<file path="src/rtl/tmds_gearbox_if.sv">
// Lane-parallel symbol input and lockstep narrow output bundle for tmds_gearbox.
// The source side drives symbols and bitslip. The gearbox side returns ready,
// the serializer beats and the status signals.
interface tmds_gearbox_if #(
    parameter int NUM_CH = 4,
    parameter int IN_W   = 10,
    parameter int OUT_W  = 4
);
    localparam int LVL_W = $clog2(2 * IN_W + 1);

    logic [NUM_CH*IN_W-1:0]  i_pdata;
    logic                    i_valid;
    logic                    o_ready;
    logic                    i_bitslip;
    logic [NUM_CH*OUT_W-1:0] o_sdata;
    logic                    o_sdata_valid;
    logic                    o_underflow;
    logic [LVL_W-1:0]        o_level;

    modport master (
        output i_pdata, i_valid, i_bitslip,
        input  o_ready, o_sdata, o_sdata_valid, o_underflow, o_level
    );

    modport slave (
        input  i_pdata, i_valid, i_bitslip,
        output o_ready, o_sdata, o_sdata_valid, o_underflow, o_level
    );
endinterface

</file>
<file path="src/rtl/tmds_gearbox.sv">
// Multi-lane IN_W -> OUT_W gearbox in front of the HDMI serializers.
// All lanes share a single bit count, so every lane pops and pushes in lockstep.
// Each lane buffer holds its oldest bit at index 0. A pop shifts the buffer right.
// A push ORs the new symbol in directly above the bits that remain after the pop.
//
//  state   | meaning
//  --------+-----------------------------------------------------------------
//  ST_FILL | priming or recovering; a missing pop here is not an underflow
//  ST_RUN  | streaming; the first edge without a pop sets the sticky underflow
module tmds_gearbox #(
    parameter int NUM_CH    = 4,
    parameter int IN_W      = 10,
    parameter int OUT_W     = 4,
    parameter int LSB_FIRST = 1
) (
    input  logic          i_clk,
    input  logic          i_rst,
    tmds_gearbox_if.slave bus
);
    localparam int CAP   = 2 * IN_W;
    localparam int LVL_W = $clog2(CAP + 1);
    // One extra bit so that level + IN_W cannot wrap in the room check.
    localparam int CW    = LVL_W + 1;

    typedef enum logic {
        ST_FILL = 1'b0,
        ST_RUN  = 1'b1
    } state_t;

    state_t                  state_q, state_d;
    logic [LVL_W-1:0]        cnt_q, cnt_d;
    logic                    slip_q, slip_d;
    logic [CAP-1:0]          buf_q [NUM_CH];
    logic [CAP-1:0]          buf_d [NUM_CH];
    logic [IN_W-1:0]         sym   [NUM_CH];
    logic [NUM_CH*OUT_W-1:0] sdata_q, sdata_d;
    logic                    sdata_valid_q;
    logic                    underflow_q, underflow_d;

    logic [CW-1:0]           take;
    logic [CW-1:0]           popped;
    logic [CW-1:0]           after_pop;
    logic                    pop;
    logic                    push;
    logic                    ready;

    // Pop/push decision from the start-of-cycle level.
    // A pending slip costs one extra bit on the next pop.
    always_comb begin
        take      = CW'(OUT_W) + CW'(slip_q);
        pop       = ({1'b0, cnt_q} >= take);
        popped    = pop ? take : '0;
        after_pop = {1'b0, cnt_q} - popped;
        ready     = !i_rst && ((after_pop + CW'(IN_W)) <= CW'(CAP));
        push      = bus.i_valid && ready;
        cnt_d     = LVL_W'(after_pop + (push ? CW'(IN_W) : '0));
        // Pulses are ignored while a slip is pending.
        // A pulse on the pop edge arms the following pop.
        slip_d    = slip_q ? !pop : bus.i_bitslip;
    end

    // Put each incoming lane symbol into transmit order, so bit 0 always leaves first.
    always_comb begin
        for (int c = 0; c < NUM_CH; c++) begin
            for (int i = 0; i < IN_W; i++) begin
                sym[c][i] = (LSB_FIRST != 0) ? bus.i_pdata[c*IN_W + i]
                                             : bus.i_pdata[c*IN_W + IN_W - 1 - i];
            end
        end
    end

    // Per-lane buffer update and beat extraction.
    // When a slip is pending, the oldest bit is skipped.
    always_comb begin
        sdata_d = sdata_q;
        for (int c = 0; c < NUM_CH; c++) begin
            buf_d[c] = pop ? (buf_q[c] >> take) : buf_q[c];
            if (push) begin
                buf_d[c] = buf_d[c] | (CAP'(sym[c]) << after_pop);
            end
            if (pop) begin
                for (int i = 0; i < OUT_W; i++) begin
                    sdata_d[c*OUT_W + i] = slip_q ? buf_q[c][i+1] : buf_q[c][i];
                end
            end
        end
    end

    // FSM next state: FILL becomes RUN on the first pop.
    // A pop miss while in RUN flags underflow and drops back to FILL.
    always_comb begin
        state_d     = state_q;
        underflow_d = underflow_q;
        case (state_q)
            ST_FILL: begin
                if (pop) begin
                    state_d = ST_RUN;
                end
            end
            ST_RUN: begin
                if (!pop) begin
                    state_d     = ST_FILL;
                    underflow_d = 1'b1;
                end
            end
            default: state_d = ST_FILL;
        endcase
    end

    // FSM state register and sticky underflow flag.
    always_ff @(posedge i_clk) begin
        if (i_rst) begin
            state_q     <= ST_FILL;
            underflow_q <= 1'b0;
        end else begin
            state_q     <= state_d;
            underflow_q <= underflow_d;
        end
    end

    // Datapath registers: level, slip pending, lane buffers and output beat.
    always_ff @(posedge i_clk) begin
        if (i_rst) begin
            cnt_q         <= '0;
            slip_q        <= 1'b0;
            sdata_q       <= '0;
            sdata_valid_q <= 1'b0;
            for (int c = 0; c < NUM_CH; c++) begin
                buf_q[c] <= '0;
            end
        end else begin
            cnt_q         <= cnt_d;
            slip_q        <= slip_d;
            sdata_q       <= sdata_d;
            sdata_valid_q <= pop;
            for (int c = 0; c < NUM_CH; c++) begin
                buf_q[c] <= buf_d[c];
            end
        end
    end

    assign bus.o_ready       = ready;
    assign bus.o_sdata       = sdata_q;
    assign bus.o_sdata_valid = sdata_valid_q;
    assign bus.o_underflow   = underflow_q;
    assign bus.o_level       = cnt_q;

endmodule

</file>
<file path="src/flat_wrapper.sv">
// flat-port wrapper written by rule: the top's interface ports become plain ports
module tmds_gearbox_flat 
#(
    parameter int NUM_CH    = 4,
    parameter int IN_W      = 10,
    parameter int OUT_W     = 4,
    parameter int LSB_FIRST = 1
)
  (i_clk, i_rst, bus_i_pdata, bus_i_valid, bus_i_bitslip, bus_o_ready, bus_o_sdata, bus_o_sdata_valid, bus_o_underflow, bus_o_level);
  tmds_gearbox_if #(.NUM_CH(NUM_CH), .IN_W(IN_W), .OUT_W(OUT_W)) bus_i ();
  input  logic i_clk;
  input  logic i_rst;
  input wire logic [$bits(bus_i.i_pdata)-1:0] bus_i_pdata;
  input wire logic [$bits(bus_i.i_valid)-1:0] bus_i_valid;
  input wire logic [$bits(bus_i.i_bitslip)-1:0] bus_i_bitslip;
  output wire logic [$bits(bus_i.o_ready)-1:0] bus_o_ready;
  output wire logic [$bits(bus_i.o_sdata)-1:0] bus_o_sdata;
  output wire logic [$bits(bus_i.o_sdata_valid)-1:0] bus_o_sdata_valid;
  output wire logic [$bits(bus_i.o_underflow)-1:0] bus_o_underflow;
  output wire logic [$bits(bus_i.o_level)-1:0] bus_o_level;
  assign bus_i.i_pdata = bus_i_pdata;
  assign bus_i.i_valid = bus_i_valid;
  assign bus_i.i_bitslip = bus_i_bitslip;
  assign bus_o_ready = bus_i.o_ready;
  assign bus_o_sdata = bus_i.o_sdata;
  assign bus_o_sdata_valid = bus_i.o_sdata_valid;
  assign bus_o_underflow = bus_i.o_underflow;
  assign bus_o_level = bus_i.o_level;
  tmds_gearbox #(.NUM_CH(NUM_CH), .IN_W(IN_W), .OUT_W(OUT_W), .LSB_FIRST(LSB_FIRST)) u_core (.i_clk(i_clk), .i_rst(i_rst), .bus(bus_i));
endmodule
</file>
<file path="config.mk">
export PLATFORM = asap7
export DESIGN_NAME = tmds_gearbox_flat
export DESIGN_NICKNAME = d
export VERILOG_FILES = /design/src/rtl/tmds_gearbox_if.sv /design/src/rtl/tmds_gearbox.sv /design/src/flat_wrapper.sv
export SDC_FILE = /design/constraint.sdc
export NUM_CORES = 1
export LEC_CHECK = 0
export ABC_AREA = 1
export ABC_CLOCK_PERIOD_IN_PS = 630
export BUFFER_PORTS_ARGS = -buffer_cell BUFx2_ASAP7_75t_R
export CAP_MARGIN = 20
export CORE_MARGIN = 1
export CORE_UTILIZATION = 50
export CORNER = BC
export CTS_CLUSTER_SIZE = 8
export DETAILED_ROUTE_END_ITERATION = 8
export GPL_TIMING_DRIVEN = 1
export PLACE_DENSITY = 0.7
export SLEW_MARGIN = 20
export SYNTH_ARGS = -nofsm -noshare
export SYNTH_HDL_FRONTEND = slang
export SYNTH_SLANG_ARGS = --single-unit
export TNS_END_PERCENT = 5
</file>
<file path="constraint.sdc">
# times in ps, capacitances in fF
create_clock -name i_clk -period 630 [get_ports i_clk]
set_input_delay 31.5 -clock i_clk [delete_from_list [all_inputs] [get_ports i_clk]]
set_output_delay 31.5 -clock i_clk [all_outputs]
set_load 5 [all_outputs]
</file>
### Word level (Yosys, flattened, before mapping)

Memory sizes are Yosys's and may differ from the RTL's.
Index checks and enable logic that the tools add are counted.

* add/subtract/negate cells: 4
* order comparisons: 2
* shift-type cells: 8
* mux-type cells: 35
* bitwise gates (word level): 9
* reduce and logical (&&, ||, !) cells: 5

Operator list (number)
* 20-bit 2-to-1 mux: 12
* 20-bit bitwise OR: 4
* 10-bit by 6-bit left shift with 20-bit output: 4
* 20-bit by 6-bit right shift with 20-bit output: 4
* 1-bit 2-to-1 mux: 21
* 6-bit by 4-bit adder with 6-bit output, second input constant: 1
* 5-bit by 6-bit greater-or-equal comparator with 1-bit output: 1
* 6-bit by 5-bit less-or-equal comparator with 1-bit output, second input constant: 1
* 6-bit 2-to-1 mux: 1
* 5-bit by 6-bit subtractor with 6-bit output: 1
* 5-bit adder: 1
* 3-bit by 1-bit adder with 4-bit output, first input constant: 1
* 4-bit 2-to-1 mux: 1
* 1-bit bitwise OR: 4
* 1-bit logical AND: 2
* 1-bit logical NOT: 2
* 2-bit AND reduction: 1
* 1-bit inverter: 1

* flip-flop bits (word level): 25
* memory bits (writable): 80
* input bits: 44
* word-level logic and storage cells: 70
* memories: 1

Memories
* u_core.buf_q: words 4, bits a word 20, read ports 4, clocked after memory_dff 0, write ports 4, line tmds_gearbox.sv:33 `logic [CAP-1:0] buf_q [NUM_CH];`

### Longest topological paths before layout

Gate-level depths: netlist (run 1).

* word-level depth: 10
* depth in mapped cells: 13

### Worst setup path after synthesis (run 1)

OpenSTA, ideal clock, no wires.

* path kind: register -> register
* start point: register u_core.cnt_q[0], in the netlist u_core.bus.o_level[0]
* end point: memory u_core.buf_q[0][20] in the netlist's numbering
* library setup time: 11.6 ps
* arrival time: 313.7 ps
* required time: 618.4 ps
* path slack: 304.7 ps
* cell stages (with the launch flop): 13
* path buffers: 1
* path through: DFFHQNx1 > NAND2x1 > OAI21x1 > AOI21x1 > XOR2x2 > INVx2 > NAND2x2 > AOI21x1 > NAND2x2 > NOR2x1 > BUFx3 > NAND2x1 > AOI21x1

RTL lines
* start: declaration: line tmds_gearbox.sv:31 `logic [LVL_W-1:0] cnt_q, cnt_d;`
* start signal: assignment: line tmds_gearbox.sv:132 `cnt_q <= cnt_d;`
* end: declaration: line tmds_gearbox.sv:33

==> out/metrics.csv, run 1 <==
metric,value,unit
slowest cell delay on critical path,91,ps
Core Box Area,257,um2
# nets final,1168,
leakage,79.6,nW
Post-Route WL,2760,um
largest fanout on the critical path,38,
grt M3 use,17.8,%
WL M3,1200,um
Synthesis Warnings,1,
most frequent CP cell,AOI21x1,
Internal,0.579,mW
Syn Std Cell Area,131,um2
WP data required,678,ps
Top Usage Layer GRT,M2,
family with the most delay on the worst path,buffers and inverters,
starting density of the core,50.9,%
Post-DP Area,133,um2
overall die width,18.2,um
Worst path slowest cell,DFFHQNx2,
max-slew violation count,0,
"Top FF cell, synth",DFFHQNx1,
Clk pwr share,17.7,%
# diodes,0,
"critical path, cell by cell","OAI21x1, BUFx3, AOI21x1, NOR2x1, BUFx3, NOR2x1, AOI21x1, AOI21x1, NAND2x2, INVx1, BUFx3, OAI21x1, AOI21x1",
largest net degree at the start of global routing,53,
Die Y,18.2,um
DRT iter0 DRCs,167,
via count,9871,
number of synthesized register bits,104,
GRT Residual Overflow,0,
Crit. End Element,register,
DRT antenna net count,0,
max_slew headroom,38.6,%
Combinational Power Share,49.5,%
final setup vio count,0,
largest cells by area after synthesis,"DFFHQNx1 (23%), AOI21x1 (17%), OAI21x1 (16%), NAND2x1 (9.0%), NOR2x1 (5.3%)",
Final Hold Viols,0,
Final period util,83.2,%
die footprint,330,um2
Seq pwr share,32.8,%
wl on M2,1240,um
drt pass-1 iters,4,
GRT M2 Usage,29.9,%
"Avg Cell Area, Syn",0.116,um2
row count,59,
Worst-Margin Slew,196,ps
Port-buffer cells,67,
CTS tree,built,
setup bufs post-CTS,0,
share of post-route cells with drive strength above 1,20.9,%
GPL Wtd Cong,0.580,
outcome,"finished, final reports clean",
CTS sink count,104,
"Buf+Inv Stages, Crit Path",4,
Sw Share,42.2,%
Total GRT Usage,10.4,%
WL per Instance,2.21,um
WS Path Type,reg2reg,
Post-Layout Inst Area,136,um2
Clock Latency Late Sink,51,ps
total of max-cap violations,0,
cell with the most instances after synthesis,AOI21x1,
Hold Crit Class,in2reg,
TritonCTS Buffers,9,
"area leader, netlist",DFFHQNx1,
crit path DAT,572,ps
Layout Area Growth over Synthesis,3.79,%
number of global-route vias before repair,8535,
Synth async-reset ratio,0,%
Post-Syn Nets,1170,
M4 routed WL,287,um
Overall Power,1.00,mW
Setup TNS,0,ps
deepest clock path buffer count,2,
Synth cell types,24,
Max Clk Rate,1910,MHz
num ports,68,
Detailed Place HPWL,2060,um
global-route wire length before repair,4470,um
via/cell ratio,7.92,
cts repair resizes,0,
final core occ,52.8,%
CP Launch Type,register,
Clock Skews,4.57,ps
Synth top area share,23.2,%
H-tree depth,3,
Peak VDD IR,2650,uV
Synth top cells by count,"AOI21x1 (189), OAI21x1 (178), NAND2x1 (135), DFFHQNx1 (104), BUFx2 (88)",
"Seq/Total Area, Yosys",23.2,%
NetSw,0.423,mW
"Reg clk slew, reported paths",24,ps
Syn Inst Count,1126,
M4 Usage GRT,1.65,%
Cell Pwr Density,7380,mW/mm2
CTS root buf,BUFx4,
fin crit period,524,ps
RSZ-0062 raised after global routing,no,
Residual DRC,0,
-- stage by stage --
stage	setup WS [ps]	hold slack [ps]	cells
2_1_floorplan	305	42.2	1126
3_3_place_gp	110	47.2	1230
3_5_place_dp	105	47.4	1230
4_1_cts	108	6.83	1247
5_1_grt	85.7	6.68	1247
6_report	106	8.22	1247
-- sequential cells by signal, indices dropped and copies added (netlist names) --
signal                    cells
u_core.bus.o_underflow        1
u_core.slip_q                 1
u_core.bus.o_sdata           16
u_core.bus.o_level            5
u_core.buf_q                 80
u_core.bus.o_sdata_valid      1
-- logic make-up after synthesis --
logic type	count (synthesis)	synth area share [%]
AND/OR/NAND/NOR	277	19.6
flip-flops	104	23.2
AO/OA/AOI/OAI	559	48.5
XOR/XNOR	1	0.123
buffers and inverters	185	8.61
-- path summary, 6_finish.rpt --
kind                       startpoint                    end  slack [ps]  cells after the start
setup reg to reg        u_core.slip_q    u_core.buf_q[0][32]         106                     13
hold reg to reg   u_core.buf_q[0][52]    u_core.buf_q[0][52]          49                      2
setup / recovery        u_core.slip_q    u_core.buf_q[0][32]         106                     13
hold / removal            bus_i_valid  u_core.bus.o_level[2]           8                      4
-- worst reg2reg max path: stages (launching register included) --
cell,delay (ps)
DFFHQNx2,91
OAI21x1,54
BUFx3,38
AOI21x1,22
NOR2x1,12
BUFx3,43
NOR2x1,24
AOI21x1,14
AOI21x1,15
NAND2x2,54
INVx1,73
BUFx3,46
OAI21x1,27
AOI21x1,8
-- layout make-up --
cell class                 instances  area, um2
tap                              118       3.44
clock buffer                      13       1.98
clock inverter                     3      0.321
sequential                       104       30.3
multi-input combinational        837       89.3
timing repair buffer              86       6.59
fill                            1388        121
inverter                          86       3.81
-- metal layers --
layer	part of all wire, %	up-vias
M4	10	26
M3	44	552
M5	1.1	0
M6	0	0
M7	0	-
M1	-	3889
M2	45	5404
-- power by group through the flow --
stage	registers (mW)	clock network [mW]	logic, mW
after detailed placement	0.339	0	0.493
final	0.329	0.178	0.496
after CTS	0.329	0.178	0.494
after global placement	0.339	0	0.491
after global routing	0.331	0.185	0.519
after floorplan	0.333	0	0.437
-- cell usage in the layout, fill, tap and decap left out, types with 2 or more instances in the layout --
cell type,instances
BUFx4,9
BUFx24,2
NOR2x1,80
DFFHQNx1,103
AND3x1,9
OA21x2,39
OAI21x1,178
BUFx3,17
BUFx2,69
AO21x1,69
INVx2,3
AO221x1,29
NOR3x1,4
OA211x2,52
AOI21x1,189
INVx5,2
AND2x2,28
INVx1,83
NAND3x1,13
NAND2x2,3
OR2x2,6
NAND2x1,134
-- timing repair --
action / CTS / global route
endpoints found under the setup margin: 0 / 0
hold buffers: 1 / 0
hold endpoints to repair: 1 / 0
No activity file was read; power rests on OpenSTA's default activity.
==> run 2, diff against run 1 <==
ABC_CLOCK_PERIOD_IN_PS = 450   (was 630)
PLACE_DENSITY = 0.72   (was 0.7)
clock period = 450 ps   (was 630 ps; I/O delays follow)
==> out/metrics.csv, run 2 (synthesized netlist as in run 1, its figures left out) <==
metric,value,unit,change
starting density of the core,50.9,%,unchanged
share of post-route cells with drive strength above 1,21.5,%,+0.56 points
Crit. End Element,register,,
Layout Area Growth over Synthesis,4.85,%,
Clock Latency Late Sink,52,ps,about the same
WS Path Type,reg2reg,,
WL per Instance,2.21,um,about the same
WP data required,490,ps,-188 ps
num ports,68,,unchanged
crit path DAT,439,ps,-133 ps
Detailed Place HPWL,2060,um,+0.30%
Worst path slowest cell,DFFHQNx2,,
WL M3,1240,um,+2.7%
Hold Crit Class,in2reg,,
overall die width,18.2,um,unchanged
Core Box Area,257,um2,unchanged
final setup vio count,0,,unchanged
"commonest non-fill, non-tap cell in the layout",AOI21x1,,
final hold slack,10.8,ps,+2.62 ps
Largest Register,u_core.buf_q,,
most frequent CP cell,AOI21x1,,
number of global-route vias before repair,8679,,+1.7%
die footprint,330,um2,unchanged
Clock Skews,5.34,ps,+0.770 ps
drt pass-1 iters,4,,unchanged
wl on M2,1230,um,-0.40%
Post-Layout Cell Count,1255,,+0.64%
largest net degree at the start of global routing,82,,+55%
family with the most delay on the worst path,buffers and inverters,,
Post-Route WL,2780,um,+0.73%
most frequent cells in the layout,"AOI21x1 (189), OAI21x1 (178), NAND2x1 (134)",,
largest fanout on the critical path,21,,-45%
Peak VDD IR,3270,uV,+24%
Setup TNS,0,ps,unchanged
CP Launch Type,register,,
Die Y,18.2,um,unchanged
Overall Power,1.42,mW,+41%
Cell Pwr Density,10300,mW/mm2,+40%
DRT antenna net count,0,,unchanged
deepest clock path buffer count,2,,unchanged
total of max-cap violations,0,,unchanged
RSZ-0062 raised after global routing,no,,
GPL Wtd Cong,0.569,,-1.8%
Total GRT Usage,10.3,%,-0.069 points
M4 routed WL,273,um,-4.9%
Max Clk Rate,2500,MHz,+31%
Final period util,88.8,%,+5.6 points
"Buf+Inv Stages, Crit Path",3,,-1
H-tree depth,3,,unchanged
outcome,"finished, final reports clean",,
# fillers,1407,,+1.4%
Port-buffer cells,67,,unchanged
"critical path, cell by cell","OAI21x1, AOI21x1, XOR2x2, INVx2, NAND2x2, AOI21x1, NAND2x2, INVx1, BUFx6f, OAI21x1, AOI21x1",,
row count,59,,unchanged
Residual DRC,0,,unchanged
fin crit period,400,ps,-124 ps
via count,9968,,+0.98%
global-route wire length before repair,4460,um,-0.29%
slowest cell delay on critical path,76,ps,-14 ps
via/cell ratio,7.94,,+0.34%
# diodes,0,,unchanged
leakage,81.0,nW,+1.7%
CTS root buf,BUFx4,,
TritonCTS Buffers,9,,unchanged
DRT iter0 DRCs,251,,+50%
GRT Residual Overflow,0,,unchanged
"Reg clk slew, reported paths",26,ps,+2 ps
final core occ,53.3,%,+0.54 points
max_slew headroom,41.1,%,+2.5 points
Final Hold Viols,0,,unchanged
cell count after placement,1236,,+0.49%
CTS sink count,104,,unchanged
max-slew violation count,0,,unchanged
max reg flops,80,,unchanged
Worst-Margin Slew,189,ps,-7.86 ps
# nets final,1176,,+0.68%
CTS tree,built,,
-- run 2: cell count changes in the layout (fill, tap and decap cells not counted) --
| cell | change |
|---|---|
| BUFx12 | +1 |
| CKINVDCx5p33 | +1 |
| BUFx6f | +6 |
| BUFx2 | +1 |
| BUFx4f | -1 |
-- run 2: worst reg2reg max path, delay by kind of cell, from the launching register on --
family                    cells  stage delay [ps]
AOI/OAI and AO/OA             5              112
and+or+nand+nor               2               36
buffers and inverters         3              116
DFF                           1               76
xor gates and xnor gates      1               47
-- run 2: through the flow --
| stage | instance area, um2 | worst slack [ps] |
|---|---|---|
| 2_1_floorplan | 131 | 125 |
| 3_3_place_gp | 134 | 69.6 |
| 3_5_place_dp | 134 | 63.3 |
| 4_1_cts | 137 | 62.7 |
| 5_1_grt | 137 | 43.1 |
| 6_report | 137 | 50.3 |
-- run 2: report_power, final --
part | total, mW | leakage [nW] | internal [mW] | switching (mW)
logic | 0.693 | 61.9 | 0.262 | 0.431
clock network | 0.264 | 2.18 | 0.130 | 0.134
registers | 0.459 | 17.0 | 0.425 | 0.0342
-- run 2: final cells by class --
cell class / instances / area, um2 / share of cell area (%)
inverter: 86 / 3.81 / 2.77
clock inverter: 4 / 0.642 / 0.468
sequential: 104 / 30.3 / 22.1
timing repair buffer: 94 / 7.61 / 5.55
multi-input combinational: 837 / 89.3 / 65.1
clock buffer: 12 / 2.03 / 1.48
tap: 118 / 3.44 / 2.51
-- run 2: worst paths after layout --
kind	from	to	slack, ps	depth (start not counted)
min reg2reg	u_core.buf_q[0][30]	u_core.buf_q[0][30]	49	2
max	u_core.slip_q	u_core.buf_q[0][55]	50	11
max reg2reg	u_core.slip_q	u_core.buf_q[0][55]	50	11
min	bus_i_valid	u_core.bus.o_level[2]	11	5
-- run 2: per-layer routing --
| metal | GRT usage [%] | share of wire, % | vias up |
|---|---|---|---|
| M1 | - | - | 3905 |
| M2 | 29.0 | 44 | 5466 |
| M3 | 18.0 | 45 | 570 |
| M4 | 1.89 | 9.8 | 27 |
| M5 | 1.85 | 1.3 | 0 |
| M6 | 0 | 0 | 0 |
| M7 | 0 | 0 | - |
-- run 2: what timing repair did --
action,in CTS,in global routing
hold buffers,3,0
setup buffers,0,0
resized for setup,0,0
endpoints found under the hold margin,3,0
==> run 3, diff against run 2 <==
ABC_AREA = unset   (was 1)
PLACE_DENSITY = 0.73   (was 0.72)
==> out/metrics.csv, run 3 <==
metric,value,unit,change
Syn Inst Count,1091,,-3.1%
drt pass-1 iters,5,,+1
most frequent cells in the layout,"OA211x2 (119), AO21x1 (118), DFFHQNx1 (103)",,
number of global-route vias before repair,9278,,+6.9%
largest net degree at the start of global routing,88,,+7.3%
Worst-Margin Slew,232,ps,+43.7 ps
Layout Area Growth over Synthesis,3.58,%,
WP data required,502,ps,+12 ps
WL per Instance,2.86,um,+29%
CTS root buf,BUFx4,,
cell with the most instances after synthesis,OA211x2,,
Final period util,79.9,%,-9.0 points
Reg2Reg Depth,8,,-3
Cell Pwr Density,8570,mW/mm2,-17%
CP startpoint,u_core.slip_q,,
"area leader, netlist",DFFHQNx1,,
outcome,"finished, final reports clean",,
Min-Delay Startpoint,bus_i_pdata[9],,
"commonest non-fill, non-tap cell in the layout",OA211x2,,
Synth async-reset ratio,0,%,unchanged
DRT antenna net count,0,,unchanged
"Seq/Total Area, Yosys",24.2,%,+1.0 points
RSZ-0062 raised after global routing,no,,
fin crit period,359,ps,-40.4 ps
overall die width,17.8,um,-1.9%
# fillers,1332,,-5.3%
CTS tree,built,,
Residual DRC,0,,unchanged
Synth top area share,24.2,%,+1.0 points
global-route wire length before repair,5110,um,+15%
Detailed Place HPWL,2380,um,+16%
H-tree depth,3,,unchanged
TritonCTS Buffers,9,,unchanged
Peak VDD IR,3460,uV,+5.9%
GRT Residual Overflow,0,,unchanged
row count,58,,-1.7%
max-slew violation count,0,,unchanged
"Reg clk slew, reported paths",26,ps,about the same
via count,11200,,+12%
DRT iter0 DRCs,545,,+120%
Synth cell types,43,,+79%
# nets final,1122,,-4.6%
Total GRT Usage,12.5,%,+2.1 points
num ports,68,,unchanged
cts repair resizes,0,,unchanged
max_slew headroom,27.4,%,-14 points
Clock Skews,4.13,ps,-1.21 ps
via/cell ratio,9.33,,+18%
Crit. End Element,register,,
Reg-to-Reg Start,u_core.slip_q,,
Worst Hold Depth,3,,-2
Synthesis Warnings,1,,unchanged
"Avg Cell Area, Syn",0.115,um2,-1.2%
max reg flops,80,,unchanged
Synth top cells by count,"OA211x2 (119), AO21x1 (118), DFFHQNx1 (104), INVx1 (102), BUFx2 (96)",,
Hold Crit Class,in2reg,,
Setup TNS,0,ps,unchanged
number of synthesized register bits,104,,unchanged
Clock Latency Late Sink,52,ps,about the same
# diodes,0,,unchanged
CP Launch Type,register,,
crit path DAT,411,ps,-28 ps
share of post-route cells with drive strength above 1,38.0,%,+16 points
Post-Route WL,3420,um,+23%
final setup vio count,0,,unchanged
Final Hold Viols,0,,unchanged
Post-Syn Nets,1135,,-3.0%
GPL Wtd Cong,0.638,,+12%
Largest Register,u_core.buf_q,,
largest cells by area after synthesis,"DFFHQNx1 (24%), OA211x2 (11%), AO21x1 (8.2%), NAND2x1 (6.6%), AO221x1 (5.9%)",,
deepest clock path buffer count,2,,unchanged
final core occ,52.6,%,-0.78 points
Syn Std Cell Area,125,um2,-4.3%
starting density of the core,50.7,%,-0.14 points
area of the multi-input gates,82.1,um2,-8.1%
Seq. cell area,30.3,um2,unchanged
CTS sink count,104,,unchanged
Max Clk Rate,2780,MHz,+11%
leakage,88.6,nW,+9.4%
die footprint,318,um2,-3.8%
"Top FF cell, synth",DFFHQNx1,,
Core Box Area,247,um2,-4.0%
WS Path Type,reg2reg,,
largest fanout on the critical path,64,,+200%
Die Y,17.8,um,-1.9%
Port-buffer cells,67,,unchanged
total of max-cap violations,0,,unchanged
==> run 3: layer usage <==
metal	up-vias	wire length (um)	track usage (%)	part of all wire (%)
M5	4	93	2.61	2.7
M3	1244	1570	23.6	46
M1	4061	-	-	-
M6	0	5	0	0.15
M2	5786	1100	30.2	32
M7	-	0	0	0
M4	96	651	4.59	19
==> run 3: area by class of cell <==
type	instances	area share [%]
Clock buffer	11	1.38
Clock inverter	5	0.753
Sequential cell	104	23.4
Timing Repair Buffer	84	5.07
Inverter	104	3.56
Tap cell	116	2.61
Multi-Input combinational cell	775	63.3
==> run 3: stage by stage <==
| stage | std cells | cell area (um2) | hold WS (ps) | setup slack [ps] | total power, mW |
|---|---|---|---|---|---|
| floorplan | 1091 | 125 | 26.1 | 192 | 0.800 |
| global placement | 1181 | 127 | 46.6 | 112 | 0.851 |
| detailed placement | 1181 | 127 | 46.6 | 107 | 0.852 |
| CTS | 1199 | 130 | 2.59 | 111 | 1.10 |
| global route | 1199 | 130 | 2.31 | 92.4 | 1.14 |
| finish | 1199 | 130 | 3.28 | 90.6 | 1.11 |
==> run 3: repair_timing <==
action | 4_1_cts | 5_1_grt
hold buffers | 2 | 0
setup buffers | 0 | 0
hold endpoints to repair | 5 | 0
==> run 3: kinds of logic (layout without fill, tap and decap cells) <==
logic type / after synthesis / count (layout) / share of synthesized area, %
AO/OA/AOI/OAI: 453 / 453 / 42.0
XOR/XNOR: 1 / 1 / 0.128
flip-flops: 104 / 104 / 24.2
AND/OR/NAND/NOR: 321 / 321 / 23.4
buffers and inverters: 212 / 204 / 10.3
==> run 3: path summary, 6_finish.rpt <==
check | end | slack [ps]
hold reg to reg | u_core.bus.o_underflow | 47
setup / recovery | u_core.buf_q[0][72] | 91
hold / removal | u_core.buf_q[0][16] | 3
setup reg to reg | u_core.buf_q[0][72] | 91
==> run 3: power by group <==
| group | internal, mW | switching [mW] | total, mW | leakage, nW |
|---|---|---|---|---|
| Combinational | 0.208 | 0.235 | 0.442 | 69.5 |
| Sequential | 0.387 | 0.0211 | 0.408 | 17.1 |
| Clock | 0.119 | 0.142 | 0.261 | 2.10 |
==> run 3: critical path: stages, from the launching register on <==
cell	delay [ps]
DFFHQNx2	67
INVx2	39
AO31x2	42
NAND2x1	14
BUFx3	34
OA211x2	57
AO221x1	23
OR3x1	20
OA211x2	22
